<file path="src/rtl/pipeline_run_ctrl.sv">
// Run controller: core reset sequencing, run-cycle count, halt/limit/watchdog end.
// Optional RUN_CTRL_RETIRE_CNT_EN adds per-core retired-instruction counters.
module pipeline_run_ctrl #(
  parameter int N_CORES         = 1,
  parameter int RST_HOLD_CYCLES = 4,
  parameter int CYC_W           = 32,
  parameter int MAX_CYCLES      = 10000,
  parameter int WDOG_CYCLES     = 256
) (
  input  logic               clk,
  input  logic               reset,
  input  logic               run_en,
  input  logic [N_CORES-1:0] halt,
  input  logic [N_CORES-1:0] retire,
  output logic [N_CORES-1:0] core_rst_n,
  output logic               core_stall,
  output logic [CYC_W-1:0]   cycle_cnt,
  output logic               done,
  output logic               timeout,
  output logic [N_CORES-1:0] wdog_trip
`ifdef RUN_CTRL_RETIRE_CNT_EN
  ,
  output logic [N_CORES*CYC_W-1:0] retire_cnt
`endif
);

  localparam int HW = $clog2(RST_HOLD_CYCLES + 1);
  localparam int WW = $clog2(WDOG_CYCLES);

  localparam logic [HW-1:0] HOLD_LAST =
    HW'(RST_HOLD_CYCLES - 1);
  localparam logic [WW-1:0] WDOG_LAST =
    WW'(WDOG_CYCLES - 1);
  localparam logic [CYC_W-1:0] CYC_LAST =
    CYC_W'(MAX_CYCLES - 1);

  typedef enum logic [1:0] {
    S_HOLD,
    S_RUN,
    S_DONE,
    S_TMO
  } state_t;

  state_t state, state_d;

  logic                        run_q;
  logic [HW-1:0]               hold_cnt, hold_d;
  logic [CYC_W-1:0]            cyc_d;
  logic [N_CORES-1:0]          halted_q, halted_d;
  logic [N_CORES-1:0][WW-1:0]  wdog_q, wdog_d;
  logic [N_CORES-1:0]          rstn_d, trip_d;
  logic                        stall_d, done_d, tmo_d;
  logic [N_CORES-1:0]          halt_all, trip_now;
  logic                        live_edge;

  assign halt_all = halted_q | halt;

  always_comb begin
    trip_now = '0;
    for (int i = 0; i < N_CORES; i++) begin
      trip_now[i] = !halt_all[i] && !retire[i]
                    && (wdog_q[i] == WDOG_LAST);
    end
  end

  always_comb begin
    state_d   = state;
    hold_d    = hold_cnt;
    cyc_d     = cycle_cnt;
    halted_d  = halted_q;
    wdog_d    = wdog_q;
    rstn_d    = core_rst_n;
    stall_d   = core_stall;
    done_d    = done;
    tmo_d     = timeout;
    trip_d    = wdog_trip;
    live_edge = 1'b0;
    unique case (state)
      S_HOLD: begin
        // run_q delays the count by one edge: "run_en seen high"
        if (run_q) begin
          if (hold_cnt == HOLD_LAST) begin
            state_d = S_RUN;
            rstn_d  = '1;
            stall_d = 1'b0;
          end else begin
            hold_d = hold_cnt + HW'(1);
          end
        end
      end
      S_RUN: begin
        stall_d   = ~run_en;
        live_edge = run_en;
        if (run_en) begin
          if (&halt_all) begin
            state_d = S_DONE;
            done_d  = 1'b1;
            stall_d = 1'b1;
          end else if ((cycle_cnt == CYC_LAST)
                       || (|trip_now)) begin
            state_d = S_TMO;
            tmo_d   = 1'b1;
            stall_d = 1'b1;
            trip_d  = wdog_trip | trip_now;
          end else begin
            cyc_d    = cycle_cnt + CYC_W'(1);
            halted_d = halt_all;
            for (int i = 0; i < N_CORES; i++) begin
              if (retire[i])
                wdog_d[i] = '0;
              else if (!halted_q[i])
                wdog_d[i] = wdog_q[i] + WW'(1);
            end
          end
        end
      end
      default: ;
    endcase
  end

  always_ff @(posedge clk or negedge reset) begin
    if (!reset) state <= S_HOLD;
    else        state <= state_d;
  end

  always_ff @(posedge clk or negedge reset) begin
    if (!reset) begin
      run_q      <= 1'b0;
      hold_cnt   <= '0;
      cycle_cnt  <= '0;
      halted_q   <= '0;
      wdog_q     <= '0;
      core_rst_n <= '0;
      core_stall <= 1'b1;
      done       <= 1'b0;
      timeout    <= 1'b0;
      wdog_trip  <= '0;
    end else begin
      run_q      <= run_en;
      hold_cnt   <= hold_d;
      cycle_cnt  <= cyc_d;
      halted_q   <= halted_d;
      wdog_q     <= wdog_d;
      core_rst_n <= rstn_d;
      core_stall <= stall_d;
      done       <= done_d;
      timeout    <= tmo_d;
      wdog_trip  <= trip_d;
    end
  end

`ifdef RUN_CTRL_RETIRE_CNT_EN
  logic [N_CORES-1:0][CYC_W-1:0] rcnt_q;

  always_ff @(posedge clk or negedge reset) begin
    if (!reset) begin
      rcnt_q <= '0;
    end else if (live_edge) begin
      for (int i = 0; i < N_CORES; i++) begin
        if (retire[i] && !(&rcnt_q[i]))
          rcnt_q[i] <= rcnt_q[i] + CYC_W'(1);
      end
    end
  end

  assign retire_cnt = rcnt_q;
`else
  logic unused_live;
  assign unused_live = live_edge;
`endif

endmodule

</file>
<file path="config.mk">
export PLATFORM = ihp-sg13g2
export DESIGN_NAME = pipeline_run_ctrl
export DESIGN_NICKNAME = d
export VERILOG_FILES = /design/src/rtl/pipeline_run_ctrl.sv
export SDC_FILE = /design/constraint.sdc
export NUM_CORES = 1
export LEC_CHECK = 0
export ABC_CLOCK_PERIOD_IN_PS = 4000
export BUFFER_PORTS_ARGS = -buffer_cell sg13g2_buf_2
export CAP_MARGIN = 20
export CORE_UTILIZATION = 35
export DETAILED_ROUTE_END_ITERATION = 7
export PLACE_DENSITY = 0.51
export SLEW_MARGIN = 20
export SYNTH_ARGS = -nofsm -noshare
export SYNTH_HDL_FRONTEND = slang
export SYNTH_SLANG_ARGS = --single-unit
</file>
<file path="constraint.sdc">
create_clock -name clk -period 4 [get_ports clk]
set_clock_uncertainty 0.15 [all_clocks]
set_input_delay 0.4 -clock clk [delete_from_list [all_inputs] [get_ports clk]]
set_output_delay 0.4 -clock clk [all_outputs]
set_load 0.02 [all_outputs]
</file>
<file path="ihp-sg13g2_excerpts/config.mk">
# Excerpt of ihp-sg13g2/config.mk
# A value set with ?= is a default, which the design's own settings replace.
export DONT_USE_CELLS += \
sg13g2_lgcp_1 \
sg13g2_sighold \
sg13g2_slgcp_1 \
sg13g2_dfrbp_2
export MIN_ROUTING_LAYER    ?= Metal2
export MAX_ROUTING_LAYER    ?= Metal5
</file>
<file path="ihp-sg13g2_excerpts/tech.lef">
# Excerpt of ihp-sg13g2/lef/sg13g2_tech.lef
LAYER Metal1
  TYPE ROUTING ;
  DIRECTION HORIZONTAL ;
  PITCH 0.42 ;
  WIDTH 0.16 ;
END Metal1
LAYER Metal2
  TYPE ROUTING ;
  DIRECTION VERTICAL ;
  PITCH 0.48 ;
  WIDTH 0.20 ;
END Metal2
LAYER Metal3
  TYPE ROUTING ;
  DIRECTION HORIZONTAL ;
  PITCH 0.42 ;
  WIDTH 0.20 ;
END Metal3
LAYER Metal4
  TYPE ROUTING ;
  DIRECTION VERTICAL ;
  PITCH 0.48 ;
  WIDTH 0.20 ;
END Metal4
LAYER Metal5
  TYPE ROUTING ;
  DIRECTION HORIZONTAL ;
  PITCH 0.42 ;
  WIDTH 0.20 ;
END Metal5
# Excerpt of ihp-sg13g2/lef/sg13g2_stdcell.lef
SITE CoreSite
  CLASS CORE ;
  SIZE 0.48 BY 3.78 ;
END CoreSite
</file>
<file path="ihp-sg13g2_excerpts/setRC.tcl">
# Excerpt of ihp-sg13g2/setRC.tcl
# kohm/um and pF/um, for estimates until the routed wires are extracted.
set_layer_rc -layer Metal2 -resistance 2.53519E-03 -capacitance 1.69121E-04
set_layer_rc -layer Metal3 -resistance 1.54329E-03 -capacitance 1.82832E-04
set_layer_rc -layer Metal4 -resistance 6.31424E-04 -capacitance 1.66454E-04
set_layer_rc -layer Metal5 -resistance 6.84051E-04 -capacitance 8.57431E-05
set_wire_rc -signal -resistance 2.07259E-03 -capacitance 1.73072E-04
set_wire_rc -clock -resistance 2.48603E-03 -capacitance 1.44812E-04
</file>
<file path="ihp-sg13g2_excerpts/cells.lib">
/* An excerpt, not the whole library; the values are those that the flow read. Cells: for some kinds
   of gate, the type with the most total area after synthesis of run 1. It also covers part of the
   worst setup path after layout of run 1. Delay tables are given for some arcs of that path. Other
   cells, attributes and tables are omitted. */
/* ihp-sg13g2/lib/sg13g2_stdcell_typ_1p20V_25C.lib */
library (sg13g2_stdcell_typ_1p20V_25C) {
  delay_model : table_lookup;
  capacitive_load_unit (1,pf);
  leakage_power_unit : "1pW";
  time_unit : "1ns";
  voltage_unit : "1V";
  nom_temperature : 25;
  nom_voltage : 1.2;
  operating_conditions (sg13g2_stdcell_typ_1p20V_25C) {
    process : 1;
    temperature : 25;
    voltage : 1.2;
  }
  lu_table_template (TIMING_DELAY_7x7ds1) {
    variable_1 : input_net_transition;
    variable_2 : total_output_net_capacitance;
  }
  cell (sg13g2_buf_1) {
    area : 7.2576;
    pin (X) {
      direction : "output";
      function : "A";
      timing () {
        related_pin : "A";
        timing_sense : positive_unate;
        timing_type : combinational;
        cell_rise (TIMING_DELAY_7x7ds1) {
          index_1 ("0.0186, 0.0966, 0.174, 0.3294, 0.6408, 1.263, 2.5074");
          index_2 ("0.001, 0.0234, 0.039, 0.0648, 0.108, 0.18, 0.3");
          values ( \
            "0.0497009, 0.115315, 0.158891, 0.230819, 0.350969, 0.551218, 0.884669", \
            "0.0829743, 0.149228, 0.192875, 0.26469, 0.385024, 0.585176, 0.91895", \
            "0.103788, 0.170779, 0.214343, 0.286279, 0.406452, 0.606907, 0.940268", \
            "0.132908, 0.202704, 0.246186, 0.317797, 0.437829, 0.63809, 0.971759", \
            "0.172056, 0.249008, 0.292117, 0.363637, 0.483223, 0.683356, 1.01661", \
            "0.224761, 0.315172, 0.358203, 0.429152, 0.5489, 0.747993, 1.08054", \
            "0.295565, 0.406667, 0.45348, 0.525325, 0.64542, 0.845755, 1.1786" \
          );
        }
      }
    }
    pin (A) {
      direction : "input";
      capacitance : 0.00226339;
      rise_capacitance : 0.00229273;
      fall_capacitance : 0.00223405;
    }
  }
  cell (sg13g2_dfrbpq_1) {
    area : 48.9888;
    cell_leakage_power : 510.516;
    pin (Q) {
      direction : "output";
      function : "IQ";
      timing () {
        related_pin : "CLK";
        timing_sense : non_unate;
        timing_type : rising_edge;
        cell_rise (TIMING_DELAY_7x7ds1) {
          index_1 ("0.0186, 0.0966, 0.174, 0.3294, 0.6408, 1.263, 2.5074");
          index_2 ("0.001, 0.0234, 0.039, 0.0648, 0.108, 0.18, 0.3");
          values ( \
            "0.156312, 0.221556, 0.264872, 0.336742, 0.456284, 0.655461, 0.98727", \
            "0.193883, 0.259702, 0.303134, 0.374646, 0.494267, 0.693571, 1.02603", \
            "0.219552, 0.28525, 0.328671, 0.400172, 0.519756, 0.718981, 1.05283", \
            "0.258003, 0.323679, 0.367198, 0.438686, 0.558207, 0.75734, 1.0894", \
            "0.313349, 0.378983, 0.422406, 0.494019, 0.613563, 0.812697, 1.14462", \
            "0.389671, 0.455303, 0.498808, 0.570266, 0.689911, 0.889149, 1.22102", \
            "0.492522, 0.55849, 0.601935, 0.673454, 0.793027, 0.992345, 1.32417" \
          );
        }
      }
    }
    pin (CLK) {
      direction : "input";
      capacitance : 0.00276968;
      rise_capacitance : 0.00296935;
      fall_capacitance : 0.00253673;
    }
    pin (D) {
      direction : "input";
      capacitance : 0.00141962;
      rise_capacitance : 0.00140953;
      fall_capacitance : 0.00142972;
    }
    pin (RESET_B) {
      direction : "input";
      capacitance : 0.00508666;
      rise_capacitance : 0.00509659;
      fall_capacitance : 0.00507838;
    }
    ff (IQ,IQN) {
      clear : "RESET_B'";
      clocked_on : "CLK";
      next_state : "D";
    }
  }
  cell (sg13g2_nand3_1) {
    area : 9.072;
    cell_leakage_power : 87.1848;
    pin (Y) {
      direction : "output";
      function : "!(A*B*C)";
    }
    pin (A) {
      direction : "input";
      capacitance : 0.00287977;
      rise_capacitance : 0.00291574;
      fall_capacitance : 0.0028438;
    }
    pin (B) {
      direction : "input";
      capacitance : 0.00300949;
      rise_capacitance : 0.00311491;
      fall_capacitance : 0.00290407;
    }
    pin (C) {
      direction : "input";
      capacitance : 0.00297917;
      rise_capacitance : 0.00310025;
      fall_capacitance : 0.00285809;
    }
  }
  cell (sg13g2_nor3_1) {
    area : 9.072;
    cell_leakage_power : 95.0841;
    pin (Y) {
      direction : "output";
      function : "!(A+B+C)";
    }
    pin (A) {
      direction : "input";
      capacitance : 0.00301098;
      rise_capacitance : 0.00297013;
      fall_capacitance : 0.00305182;
    }
    pin (B) {
      direction : "input";
      capacitance : 0.00302226;
      rise_capacitance : 0.00301265;
      fall_capacitance : 0.00303188;
    }
    pin (C) {
      direction : "input";
      capacitance : 0.00289876;
      rise_capacitance : 0.00297618;
      fall_capacitance : 0.00282134;
    }
  }
  cell (sg13g2_o21ai_1) {
    area : 9.072;
    cell_leakage_power : 126.64;
    pin (Y) {
      direction : "output";
      function : "!((A1+A2)*B1)";
    }
    pin (A1) {
      direction : "input";
      capacitance : 0.00337155;
      rise_capacitance : 0.00346418;
      fall_capacitance : 0.00327892;
    }
    pin (A2) {
      direction : "input";
      capacitance : 0.0033406;
      rise_capacitance : 0.00352754;
      fall_capacitance : 0.00315366;
    }
    pin (B1) {
      direction : "input";
      capacitance : 0.00320963;
      rise_capacitance : 0.00329962;
      fall_capacitance : 0.00311964;
    }
  }
  cell (sg13g2_or4_1) {
    area : 14.5152;
    pin (X) {
      direction : "output";
      function : "(A+B+C+D)";
      timing () {
        related_pin : "A";
        timing_sense : positive_unate;
        timing_type : combinational;
        cell_fall (TIMING_DELAY_7x7ds1) {
          index_1 ("0.0186, 0.0966, 0.174, 0.3294, 0.6408, 1.263, 2.5074");
          index_2 ("0.001, 0.0234, 0.039, 0.0648, 0.108, 0.18, 0.3");
          values ( \
            "0.186325, 0.273292, 0.314355, 0.376627, 0.47518, 0.635858, 0.90263", \
            "0.21251, 0.299456, 0.341238, 0.403, 0.501472, 0.662333, 0.928837", \
            "0.231399, 0.318971, 0.360401, 0.422785, 0.520952, 0.681753, 0.948369", \
            "0.259576, 0.349301, 0.391453, 0.454151, 0.552887, 0.713769, 0.980452", \
            "0.297874, 0.392412, 0.436033, 0.500334, 0.599201, 0.760749, 1.0277", \
            "0.342544, 0.448359, 0.494647, 0.560988, 0.661532, 0.823234, 1.09098", \
            "0.390952, 0.517973, 0.570618, 0.642783, 0.748923, 0.912335, 1.18113" \
          );
        }
      }
    }
    pin (A) {
      direction : "input";
      capacitance : 0.00258785;
      rise_capacitance : 0.00260102;
      fall_capacitance : 0.00257468;
    }
    pin (B) {
      direction : "input";
      capacitance : 0.00249715;
      rise_capacitance : 0.00253225;
      fall_capacitance : 0.00246206;
    }
    pin (C) {
      direction : "input";
      capacitance : 0.00246439;
      rise_capacitance : 0.00251537;
      fall_capacitance : 0.00241342;
    }
    pin (D) {
      direction : "input";
      capacitance : 0.00238229;
      rise_capacitance : 0.00248657;
      fall_capacitance : 0.00227801;
    }
  }
  cell (sg13g2_xnor2_1) {
    area : 14.5152;
    cell_leakage_power : 194.767;
    pin (Y) {
      direction : "output";
      function : "!(A^B)";
    }
    pin (A) {
      direction : "input";
      capacitance : 0.00562179;
      rise_capacitance : 0.00565498;
      fall_capacitance : 0.0055886;
    }
    pin (B) {
      direction : "input";
      capacitance : 0.00508831;
      rise_capacitance : 0.00510961;
      fall_capacitance : 0.00506701;
    }
  }
}
</file>
# Word level (Yosys, flattened, before mapping)
# Cells that the tools add are included.
# Widths: inputs -> output; s select.
[op_classes]
bitwise = 5
n_reduce_logical = 14
mux = 13
add_sub_neg = 3
eq_ne = 8
[op_table]
columns = ["operator", "count"]
rows = [
  ["$add 32x1->32 const B", 1],
  ["$eq 32x14->1 const B", 1],
  ["$reduce_and 3->1", 4],
  ["$mux 2", 5],
  ["$add 8x1->8 const B", 1],
  ["$eq 8x8->1 const B", 1],
  ["$mux 8", 1],
  ["$reduce_and 4->1", 2],
  ["$ne 2x2->1 const B", 3],
  ["$mux 1", 5],
  ["$reduce_and 5->1", 1],
  ["$not 1->1", 4],
  ["$pmux 2 s2", 1],
  ["$add 3x1->3 const B", 1],
  ["$eq 3x2->1 const B", 1],
  ["$ne 3x3->1 const B", 1],
  ["$eq 2x1->1 const B", 1],
  ["$logic_and 1x1->1", 2],
  ["$logic_not 1->1", 2],
  ["$logic_not 2->1", 1],
  ["$pmux 1 s2", 1],
  ["$reduce_bool 2->1", 1],
  ["$logic_or 1x1->1", 1],
  ["$or 1x1->1", 1],
]
[totals]
out_inout_bits = 37
register_bits = 51
inputBits = 5
word_cells = 53

# Longest topological paths before layout
# Gate-level depths: netlist of run 1.
[logic_depth]
depth_word = 8
depth_mapped = 7
ltp_nobuf = 5

# Least setup slack after synthesis of run 1
# No wires, ideal clock.
[synth_path]
path_type = "input -> register"
from = "input port run_en"
to = "register cycle_cnt[14]"
path_slack_ns = 2.460
required_time_ns = 3.725
path_stages = 5
t_arrival_ns = 1.265
path_buffers = 0
setup_time_ns = 0.125
path_cell_list = "nand3b_1 or2_1 nor4_2 nand4_1 xnor2_1"
[synth_via]
elab_chain_cells = 1
[synth_rtl]
columns = ["item", "line_no", "source"]
rows = [
  ["start: declaration", "12", "input logic run_en,"],
  ["$reduce_and 4->1 (no line)", "-", ""],
  ["end signal: assignment", "141", "cycle_cnt <= cyc_d;"],
  ["end: declaration", "17", "output logic [CYC_W-1:0] cycle_cnt,"],
]
# No other way between the ends.
# A chain may end at the register's enable or synchronous reset.

# Final worst setup path of run 1
[layout_path]
from = "register wdog_q[0] (netlist name)"
to = "register cycle_cnt[10]"
[layout_via]
elab_chain_cells = 5
[layout_rtl]
columns = ["item", "line_no", "source"]
rows = [
  ["start: declaration", "50", "logic [N_CORES-1:0][WW-1:0] wdog_q, wdog_d;"],
  ["start signal: assignment", "143", "wdog_q <= wdog_d;"],
  ["$eq 8x8->1", "62", "&& (wdog_q[i] == WDOG_LAST);"],
  ["$logic_and 1x1->1", "62", ""],
  ["$logic_or 1x1->1", "100", "|| (|trip_now)) begin"],
  ["$not 1->1 (no line)", "-", ""],
  ["$reduce_and 4->1 (no line)", "-", ""],
]
# No other way between the ends.

# The excerpt's cells in the synthesized netlist of run 1
[synth_cells_by_type]
columns = ["cell", "count", "total_area_um2"]
rows = [
  ["dfrbpq_1", 51, 2498.4],
  ["xnor2_1", 22, 319.3],
  ["nand3_1", 18, 163.3],
  ["o21ai_1", 15, 136.1],
  ["nor3_1", 10, 90.7],
  ["buf_1", 2, 14.5],
  ["or4_1", 1, 14.5],
  ["types not in the excerpt (26)", 118, 1264.6],
  ["all cells", 237, 4501.5],
]

# Slew, load and delay along the final worst setup path of run 1
# With extracted wires. A load is pins plus wire; the timer also models wire resistance, so a delay can differ from the table's value at that load.
[layout_path_start]
path_type = "register -> register"
launch_clk_at_ns = 0.2339
[layout_path_arcs]
columns = ["cell", "arc", "edges", "wire_delay_in_ns", "in_slew_ns", "fanout", "load_cap_pF", "arc_delay_ns"]
rows = [
  ["dfrbpq_1", "CLK->Q", "rise->rise", 0.0000, 0.0487, 8, 0.0353, 0.2691],
  ["nand4_1", "B->Y", "rise->fall", 0.0002, 0.1481, 5, 0.0242, 0.3077],
  ["or4_1", "A->X", "fall->fall", 0.0004, 0.2913, 6, 0.0264, 0.3496],
  ["nand2_2", "B->Y", "fall->rise", 0.0003, 0.1140, 2, 0.0066, 0.0624],
  ["buf_1", "A->X", "rise->rise", 0.0001, 0.0439, 8, 0.0319, 0.1499],
  ["buf_1", "A->X", "rise->rise", 0.0004, 0.1357, 7, 0.0272, 0.1706],
  ["nor3_1", "A->Y", "rise->fall", 0.0004, 0.1175, 1, 0.0079, 0.0859],
  ["xor2_1", "B->X", "fall->fall", 0.0001, 0.0698, 1, 0.0029, 0.1066],
]
[layout_path_end]
t_arrival_ns = 1.7378
required_time_ns = 3.9673
path_slack_ns = 2.2296

==> reports/metrics.cfg, run 1 <==
[status]
status=finished, final reports clean

[power]
leakagePower_nw=477
ir_drop_mv=3.19
cellPowerDensity_nw_per_um2=228

[worst_setup_path]
setup.worst_path.end_class=flop
critPathRequiredTime_ns=3.97
worstSetupStartpointType=flop
critPathKind=reg -> reg
critPathMaxFanout=8
arrival_ns=1.74
r2r-end=cycle_cnt[10]$_DFFE_PN0P_
r2r_start=wdog_q[0]$_DFFE_PN0P_
rr_worst_depth=7
rrSetupSlack_ns=2.23

[clocking]
cts_buffers=9
clk_pin_slew_ns=0.05
cts_resized=0
hold_buffers=0
clk_latency_ns=0.24
cts_setup_buffers=0
cts_root_buffer=buf_4
cts.htree.levels=3
clock_path_buffers=2
cts_tree=built
clkSinkCount=51

[yosys]
synth.avg_cell_area_um2=19.0
synthMostInstantiatedCell=dfrbpq_1
yosysTopAreaCell=dfrbpq_1
synth_nets=242
yosys-top-cells-area=dfrbpq_1 56%, xnor2_1 7.1%, nand3_1 3.6%, xor2_1 3.2%, o21ai_1 3.0%
synth_top_area_share_pct=55.5
synth_comb_area_leader=simple AND/OR/NAND/NOR gates
synth_xor_area_share_pct=10.3
synth_simple_gate_area_share_pct=25.4
synth_common_cells=51 x dfrbpq_1, 22 x xnor2_1, 18 x nand3_1
ys_seq_elements=51
synth_compound_area_share_pct=5.32
synthMuxAreaShare_pct=0.806
yosysSeqAreaShare_pct=55.5
yosys_warnings=1
synthCells=237
syn-cell-area_um2=4500
synth_cell_type_count=33
synth_top_flop_cell=dfrbpq_1

[cells_and_area]
drive_gt1_share_pct=19.0
multi_input_area_um2=1880
fin_nets=302
fillCellCount=772
syn_to_final_growth_pct=12.5
seqCellArea_um2=2500
antenna-diode-count=0

[timing]
worstMarginPinSlew_ns=0.307
finalHoldViolations=0
period_needed_ns=1.77
timing.final.crit_share_pct=44.3
max_slew_margin_pct=87.7
setup_viol=0
fin_tns_setup_ns=0
fin_ws_ns=2.23
slew_violations=0
fanout_violations=0
fmax_ghz=0.565
rsz0062_at_grt=no

[route]
wl_metal3_um=3590
avgViaCountPerCell=6.08
drc=0
drt-metal2-wl_um=4240
wire_per_inst_um=26.3
metal4WireLength_um=44
drt_iter0_markers=95
drtPass1Iterations=4
vias=1824
wirelength_um=7880
ant_nets=0

[die]
die_x_um=148
io_pins=42
num_tap_cells=0
initial_core_util_pct=36.4
die_h_um=148
placement_rows=29
placeableCoreArea_um2=12400
dieArea_um2=22000

[global_route]
grt_max_degree=9
grt_pass1_wl_um=12800
grtUsageTotal_pct=5.24
grt_pass1_vias=1973
grt-ovfl-total=0
antenna_found_initial=0

[min_path]
min_to=run_q$_DFF_PN0_
worst_hold_startpoint=run_en
whs_path_depth=1
min_path_type=in -> reg

[placed_design]
hpwl_um=5900
io_buffers=41
routabilityCongestion=0.472
dp_slack_ns=2.18

[flow_run]
cap_violations=0

routing by layer:
metal | vias up | GRT usage [%] | share of wire, %
Metal5 | - | 0 | 0
Metal1 | 1000 | - | -
Metal2 | 811 | 13.2 | 54
Metal3 | 13 | 8.31 | 46
Metal4 | 0 | 0 | 0.56
logic make-up (layout without fill, tap and decap cells):
kind of cell,after synthesis,after routing
AOI/OAI and AO/OA,24,24
xor gates and xnor gates,32,32
buffers and inverters,15,78
DFF,51,51
muxes,2,2
and+or+nand+nor,113,113
state kept, by name, summed over array words and instances, names as in the netlist:
register	cells
cycle_cnt	32
wdog_q	8
run_q	1
done	1
timeout	1
state	2
wdog_trip	1
core_stall	1
core_rst_n	1
hold_cnt	3
layout make-up:
type | instances | area share, %
sequential | 51 | 49.4
clock buffer | 9 | 2.58
clock inverter | 5 | 0.538
inverter | 9 | 0.968
multi-input combinational | 171 | 37.2
timing repair buffer | 55 | 9.35
placed cells by master (no fill, tap or decap), types with 9 or more instances in the layout:
cell type | synthesis | layout
dfrbpq_1 | 51 | 51
buf_2 | 2 | 41
nand2_1 | 15 | 15
inv_1 | 9 | 14
nand4_1 | 12 | 12
o21ai_1 | 15 | 15
nor3_1 | 10 | 10
buf_4 | 1 | 9
xnor2_1 | 22 | 22
nand3_1 | 18 | 18
xor2_1 | 10 | 10
buf_1 | 2 | 14
worst max path at each step:
| stage | from | endpoint | slack [ns] |
|---|---|---|---|
| finish | wdog_q[0]$_DFFE_PN0P_ | cycle_cnt[10]$_DFFE_PN0P_ | 2.23 |
| global route | cycle_cnt[1]$_DFFE_PN0P_ | wdog_q[6]$_DFFE_PN0P_ | 2.03 |
| CTS | cycle_cnt[1]$_DFFE_PN0P_ | wdog_q[6]$_DFFE_PN0P_ | 2.22 |
| detailed placement | run_en | cycle_cnt[30]$_DFFE_PN0P_ | 2.18 |
| global placement | run_en | cycle_cnt[30]$_DFFE_PN0P_ | 2.21 |
| floorplan | run_en | cycle_cnt[14]$_DFFE_PN0P_ | 2.46 |
power by group:
| group | internal, mW | switching (mW) |
|---|---|---|
| Sequential | 0.759 | 0.0392 |
| Clock | 0.0868 | 0.116 |
| Combinational | 0.0661 | 0.0858 |
worst max-delay path: stages, from the launching register on:
cell,delay (ns)
dfrbpq_1,0.27
nand4_1,0.31
or4_1,0.35
nand2_2,0.06
buf_1,0.15
buf_1,0.17
nor3_1,0.09
xor2_1,0.11
per-stage QoR:
step / area [µm²] / hold slack [ns] / total power, mW / cells / util (%)
2_1_floorplan: 4500 / 0.106 / 0.903 / 237 / -
3_3_place_gp: 4900 / 0.114 / 0.965 / 286 / 39.7
3_5_place_dp: 4900 / 0.121 / 0.964 / 286 / 39.7
4_1_cts: 5060 / 0.105 / 1.17 / 300 / 40.9
5_1_grt: 5060 / 0.0944 / 1.21 / 300 / 40.9
6_report: 5060 / 0.119 / 1.15 / 300 / 40.9
Power figures use the tool's default switching activity.
==> run 2: changes to the inputs <==
--- a/config.mk
+++ b/config.mk
@@ -5,7 +5,8 @@
 export SDC_FILE = /design/constraint.sdc
 export NUM_CORES = 1
 export LEC_CHECK = 0
-export ABC_CLOCK_PERIOD_IN_PS = 4000
+export ABC_AREA = 1
+export ABC_CLOCK_PERIOD_IN_PS = 1630
 export BUFFER_PORTS_ARGS = -buffer_cell sg13g2_buf_2
 export CAP_MARGIN = 20
 export CORE_UTILIZATION = 35
==> constraint.sdc (replaced) <==
create_clock -name clk -period 1.63 [get_ports clk]
set_clock_uncertainty 0.15 [all_clocks]
set_input_delay 0.163 -clock clk [delete_from_list [all_inputs] [get_ports clk]]
set_output_delay 0.163 -clock clk [all_outputs]
set_load 0.02 [all_outputs]
==> reports/metrics.cfg, run 2 <==
[status]
status=finished, final reports clean

[cells_and_area]
multi_input_area_um2=1820
layout_common_cells=49 x inv_1, 47 x dfrbpq_1, 46 x buf_2
largest_reg_flops=32
syn_to_final_growth_pct=17.2
largest_register=cycle_cnt
fin_nets=389
drive_gt1_share_pct=20.7
antenna-diode-count=0
fillCellCount=829
layout_commonest_cell=inv_1
fin_util_pct=41.8
biggestRegsByFlops=cycle_cnt x32, wdog_q x8, hold_cnt x3
seqCellArea_um2=2510

[global_route]
grtUsageTotal_pct=5.12
antenna_found_initial=0
grt_pass1_vias=2158
grt_max_degree=9
grt_pass1_wl_um=13000
grt-ovfl-total=0

[worst_setup_path]
slowest_stage=dfrbpq_1
worstPathCellList=nand2_2, nor3_2, nand3_1, nor2b_1, nand4_1, nor2_2, buf_1, nand3_1, nand2_1, nand2_1
startpoint=cycle_cnt[1]$_DFFE_PN0P_
r2r_start=cycle_cnt[1]$_DFFE_PN0P_
worstSetupStartpointType=flop
critPathKind=reg -> reg
setup.worst_path.end_class=flop
critPathRequiredTime_ns=1.60
critPathMaxFanout=5
critPathMaxStageDelay_ns=0.19
arrival_ns=1.46

[route]
avgViaCountPerCell=5.37
metal4WireLength_um=86
wirelength_um=8150
drt-metal2-wl_um=4220
drtPass1Iterations=4
wl_metal3_um=3850
vias=2079
drt_iter0_markers=71
wire_per_inst_um=21.1
drc=0
ant_nets=0

[die]
dieArea_um2=22600
num_tap_cells=0
initial_core_util_pct=35.7
die_x_um=150
io_pins=42
die_h_um=150
placement_rows=30
placeableCoreArea_um2=13000

[timing]
worstMarginPinSlew_ns=0.243
max_slew_margin_pct=90.3
timing.final.crit_share_pct=91.2
fanout_violations=0
period_needed_ns=1.49
fin_ws_ns=0.143
finalHoldViolations=0
slew_violations=0
setup_viol=0
fmax_ghz=0.673

[yosys]
yosysTopAreaCell=dfrbpq_1
yosysSeqAreaShare_pct=53.8
synth_nets=302
yosys-top-cells-area=dfrbpq_1 54%, nand2_1 6.7%, nor2_1 5.6%, inv_1 5.2%, xnor2_1 4.7%
yosys_warnings=1
synth.avg_cell_area_um2=15.6
synth_cell_type_count=23
synthCells=297
ys_seq_elements=51
synth_top_flop_cell=dfrbpq_1
synth_top_area_share_pct=53.8
syn-cell-area_um2=4640
synth_common_cells=51 x dfrbpq_1, 44 x inv_1, 43 x nand2_1
synthMostInstantiatedCell=dfrbpq_1

[min_path]
worst_hold_startpoint=retire
min_path_type=in -> reg

[placed_design]
dp_slack_ns=0.00755
routabilityCongestion=0.481
hpwl_um=6320
io_buffers=41

[clocking]
clkSinkCount=51
cts_tree=built
cts.htree.levels=3
cts_root_buffer=buf_4
clk_latency_ns=0.23
clock_path_buffers=2
cts_buffers=9
clk_pin_slew_ns=0.05

[power]
p_total_mw=2.14
cellPowerDensity_nw_per_um2=393
ir_drop_mv=5.16
leakagePower_nw=490

[flow_run]
cap_violations=0

[run 2: cell count changes in the layout (fill, tap and decap cells not counted), moves of 6 or more]
cell and change:
nand2_1 +27, inv_1 +35, and4_1 -6, nor2_1 +26
nand3_1 +6, nor4_1 -8, nand4_1 -7, nor2_2 +7
a21oi_1 +17, xnor2_1 -7, buf_1 +16
[run 2: path summary, 6_finish.rpt]
check | to | slack [ns] | cells after the start
worst min-delay path | wdog_q[1]$_DFFE_PN0P_ | 0.03 | 4
worst min register to register | timeout$_DFFE_PN0P_ | 0.13 | 1
min in group asynchronous | cycle_cnt[28]$_DFFE_PN0P_ | 0.37 | 2
worst max register to register | cycle_cnt[23]$_DFFE_PN0P_ | 0.14 | 10
worst max-delay path | cycle_cnt[23]$_DFFE_PN0P_ | 0.14 | 10
max in group asynchronous | wdog_trip$_DFFE_PN0P_ | 0.49 | 4
[run 2: per-layer routing]
layer	part of all wire, %	up-vias	global-route usage (%)
Metal5	0	-	0
Metal3	47	17	8.98
Metal1	-	1163	-
Metal2	52	899	11.8
Metal4	1.1	0	0
[run 2: cells by family (layout without fill, tap and decap cells)]
kind of cell	after synthesis	in the layout	synth area share, %
and+or+nand+nor	143	143	26.1
AOI/OAI and AO/OA	32	32	6.25
xor gates and xnor gates	20	20	6.25
buffers and inverters	51	141	7.54
DFF	51	51	53.8
[run 2: cell type report]
| class | count | area share (%) |
|---|---|---|
| Inverter | 47 | 4.87 |
| Clock inverter | 5 | 0.500 |
| Clock buffer | 9 | 2.40 |
| Sequential cell | 51 | 46.0 |
| Timing Repair Buffer | 80 | 12.8 |
| Multi-Input combinational cell | 195 | 33.4 |
[run 2: report_power, final]
part	total [mW]	switching, mW	internal [mW]
Sequential	1.61	0.000163	1.61
Clock	0.492	0.278	0.213
Combinational	0.0334	0.0225	0.0109
[run 2: worst max-delay path: cells and delay by family (launching register included)]
kind / cells / cell delay (ns)
DFF: 1 / 0.19
and+or+nand+nor: 9 / 0.92
buffers and inverters: 1 / 0.11
[run 2: through the flow]
| stage | area (µm²) | instances | hold WS [ns] | setup TNS (ns) |
|---|---|---|---|---|
| 4_1_cts | 5380 | 383 | 0.0323 | 0 |
| 3_5_place_dp | 5160 | 365 | 0.112 | 0 |
| 5_1_grt | 5440 | 387 | 0.0253 | -0.0250 |
| 2_1_floorplan | 4640 | 297 | 0.0452 | 0 |
| 6_report | 5440 | 387 | 0.0325 | 0 |
| 3_3_place_gp | 5160 | 365 | 0.117 | 0 |
[run 2: repair_timing]
item / 4_1_cts / 5_1_grt
setup buffers: 2 / 4
setup endpoints to repair: 1 / 33
endpoints found under the hold margin: 2 / 0
resized for setup: 0 / 12
hold buffers: 2 / 0
pin swaps: 1 / 6
==> run 3: changes to the inputs <==
--- a/config.mk
+++ b/config.mk
@@ -9,8 +9,10 @@
 export ABC_CLOCK_PERIOD_IN_PS = 1630
 export BUFFER_PORTS_ARGS = -buffer_cell sg13g2_buf_2
 export CAP_MARGIN = 20
+export CORE_MARGIN = 22
 export CORE_UTILIZATION = 35
 export DETAILED_ROUTE_END_ITERATION = 7
+export GPL_TIMING_DRIVEN = 0
 export PLACE_DENSITY = 0.51
 export SLEW_MARGIN = 20
 export SYNTH_ARGS = -nofsm -noshare
==> reports/metrics.cfg, run 3 (synthesized netlist as in run 2, its figures left out) <==
[timing]
fmax_ghz=0.646
period_needed_ns=1.55
max_slew_margin_pct=89.7
fanout_violations=0
timing.final.crit_share_pct=95.0
fin_ws_ns=0.0813
timing.hold.ws_ns=0.0150
worstMarginPinSlew_ns=0.259
finalHoldViolations=0
slew_violations=0
setup_viol=0

[flow_run]
cap_violations=0

[route]
drc=0
vias=2159
ant_nets=0
wire_per_inst_um=23.0
drt_iter0_markers=94
avgViaCountPerCell=5.37
drtPass1Iterations=4
wirelength_um=9240

[worst_setup_path]
cp.buffers_inverters=11
worstPathCellList=nand3_1, buf_1, buf_1, buf_1, buf_1, buf_1, buf_1, buf_1, buf_1, buf_1, buf_1, buf_1, a21oi_1, o21ai_1
critPathMaxStageDelay_ns=0.20
rrSetupSlack_ns=0.08
slowest_stage=dfrbpq_2
arrival_ns=1.52
path_common_cell=buf_1
critPathKind=reg -> reg
r2r-end=wdog_q[3]$_DFFE_PN0P_
worstSetupStartpointType=flop
rr_worst_depth=14
setup.worst_path.end_class=flop
critPathMaxFanout=4
cp.depth=14
r2r_start=wdog_q[0]$_DFFE_PN0P_
critPathRequiredTime_ns=1.60
cp_top_family=buffers and inverters

[die]
num_tap_cells=0
initial_core_util_pct=35.7
die_h_um=159
die_x_um=159
placeableCoreArea_um2=13000
io_pins=42
placement_rows=30
dieArea_um2=25300

[power]
p_total_mw=2.14
ir_drop_mv=7.18
leakagePower_nw=477
cellPowerDensity_nw_per_um2=378

[cells_and_area]
drive_gt1_share_pct=25.1
biggestRegsByFlops=cycle_cnt x32, wdog_q x8, hold_cnt x3
largest_reg_flops=32
seqCellArea_um2=2530
multi_input_area_um2=1840
layout_commonest_cell=inv_1
largest_register=cycle_cnt
layout_common_cells=48 x inv_1, 45 x buf_1, 42 x buf_2
fillCellCount=830
fin_nets=404
final_area_um2=5660
syn_to_final_growth_pct=21.8
antenna-diode-count=0
stdcell_count=402

[clocking]
cts_buffers=9
clock_path_buffers=2
cts.htree.levels=3
clkSinkCount=51
clk_pin_slew_ns=0.05
cts_tree=built
clk_latency_ns=0.24
cts_root_buffer=buf_4

[global_route]
antenna_found_initial=0
grt_pass1_vias=2150
grt_pass1_wl_um=13900
grtUsageTotal_pct=4.92
grt_max_degree=9
grt-ovfl-total=0

[placed_design]
dp_slack_ns=-0.357
io_buffers=41
dpl-instance-area_um2=5100
routabilityCongestion=0.507
dp.cells=350
hpwl_um=6730

[status]
status=finished, final reports clean

[min_path]
worst_hold_startpoint=halt
min_to=timeout$_DFFE_PN0P_
whs_path_depth=4
min_path_type=in -> reg

-- run 3: worst max path at each step --
stage                                          from                         to  slack, ns
after detailed placement      wdog_q[0]$_DFFE_PN0P_   cycle_cnt[7]$_DFFE_PN0P_      -0.36
after global placement     cycle_cnt[0]$_DFFE_PN0P_  cycle_cnt[30]$_DFFE_PN0P_      -0.02
after global routing          wdog_q[0]$_DFFE_PN0P_      wdog_q[2]$_DFFE_PN0P_      -0.02
after floorplan            cycle_cnt[0]$_DFFE_PN0P_  cycle_cnt[29]$_DFFE_PN0P_       0.20
final                         wdog_q[0]$_DFFE_PN0P_      wdog_q[3]$_DFFE_PN0P_       0.08
after CTS                 cycle_cnt[10]$_DFFE_PN0P_   cycle_cnt[7]$_DFFE_PN0P_      0.008
-- run 3: what timing repair did --
action / in CTS / in global routing
pin swaps: 7 / 14
gates resized for setup: 10 / 28
setup buffers: 7 / 31
hold buffers: 1 / 0
endpoints found under the hold margin: 1 / 0
endpoints found under the setup margin: 25 / 24
-- run 3: final cells by class --
cell class | count | share of cell area, %
plain buffers | 4 | 1.51
clock buffers | 9 | 2.31
clock inverters | 5 | 0.481
inverters | 47 | 4.71
multi-input cells | 195 | 32.5
flip-flops and latches | 51 | 44.7
repair buffers | 91 | 13.7
-- run 3: where the power goes --
part	total [mW]	switching (mW)	internal (mW)
Combinational	0.0325	0.0232	0.00920
Sequential	1.62	0.000246	1.62
Clock	0.490	0.277	0.213
Total	2.14	0.300	1.84
-- run 3: stage by stage --
stage	util, %	setup TNS (ns)
4_1_cts	41.2	0
6_report	43.5	0
5_1_grt	43.5	-0.0414
2_1_floorplan	-	0
3_3_place_gp	38.5	-0.0686
3_5_place_dp	39.2	-3.11
-- run 3: worst min-delay path, cell delays in order --
cell,delay (ns)
buf_2,0.06
nor2_1,0.05
o21ai_1,0.04
nand2b_1,0.05
-- run 3: per-layer routing --
layer   vias to the layer above  routed length (µm)  part of all wire (%)  track usage, %
Metal1                     1194                   -                     -               -
Metal2                      950                4860                    53            11.6
Metal3                       15                4310                    47            8.42
Metal4                        0                  78                  0.84               0
Metal5                        -                   0                     0               0
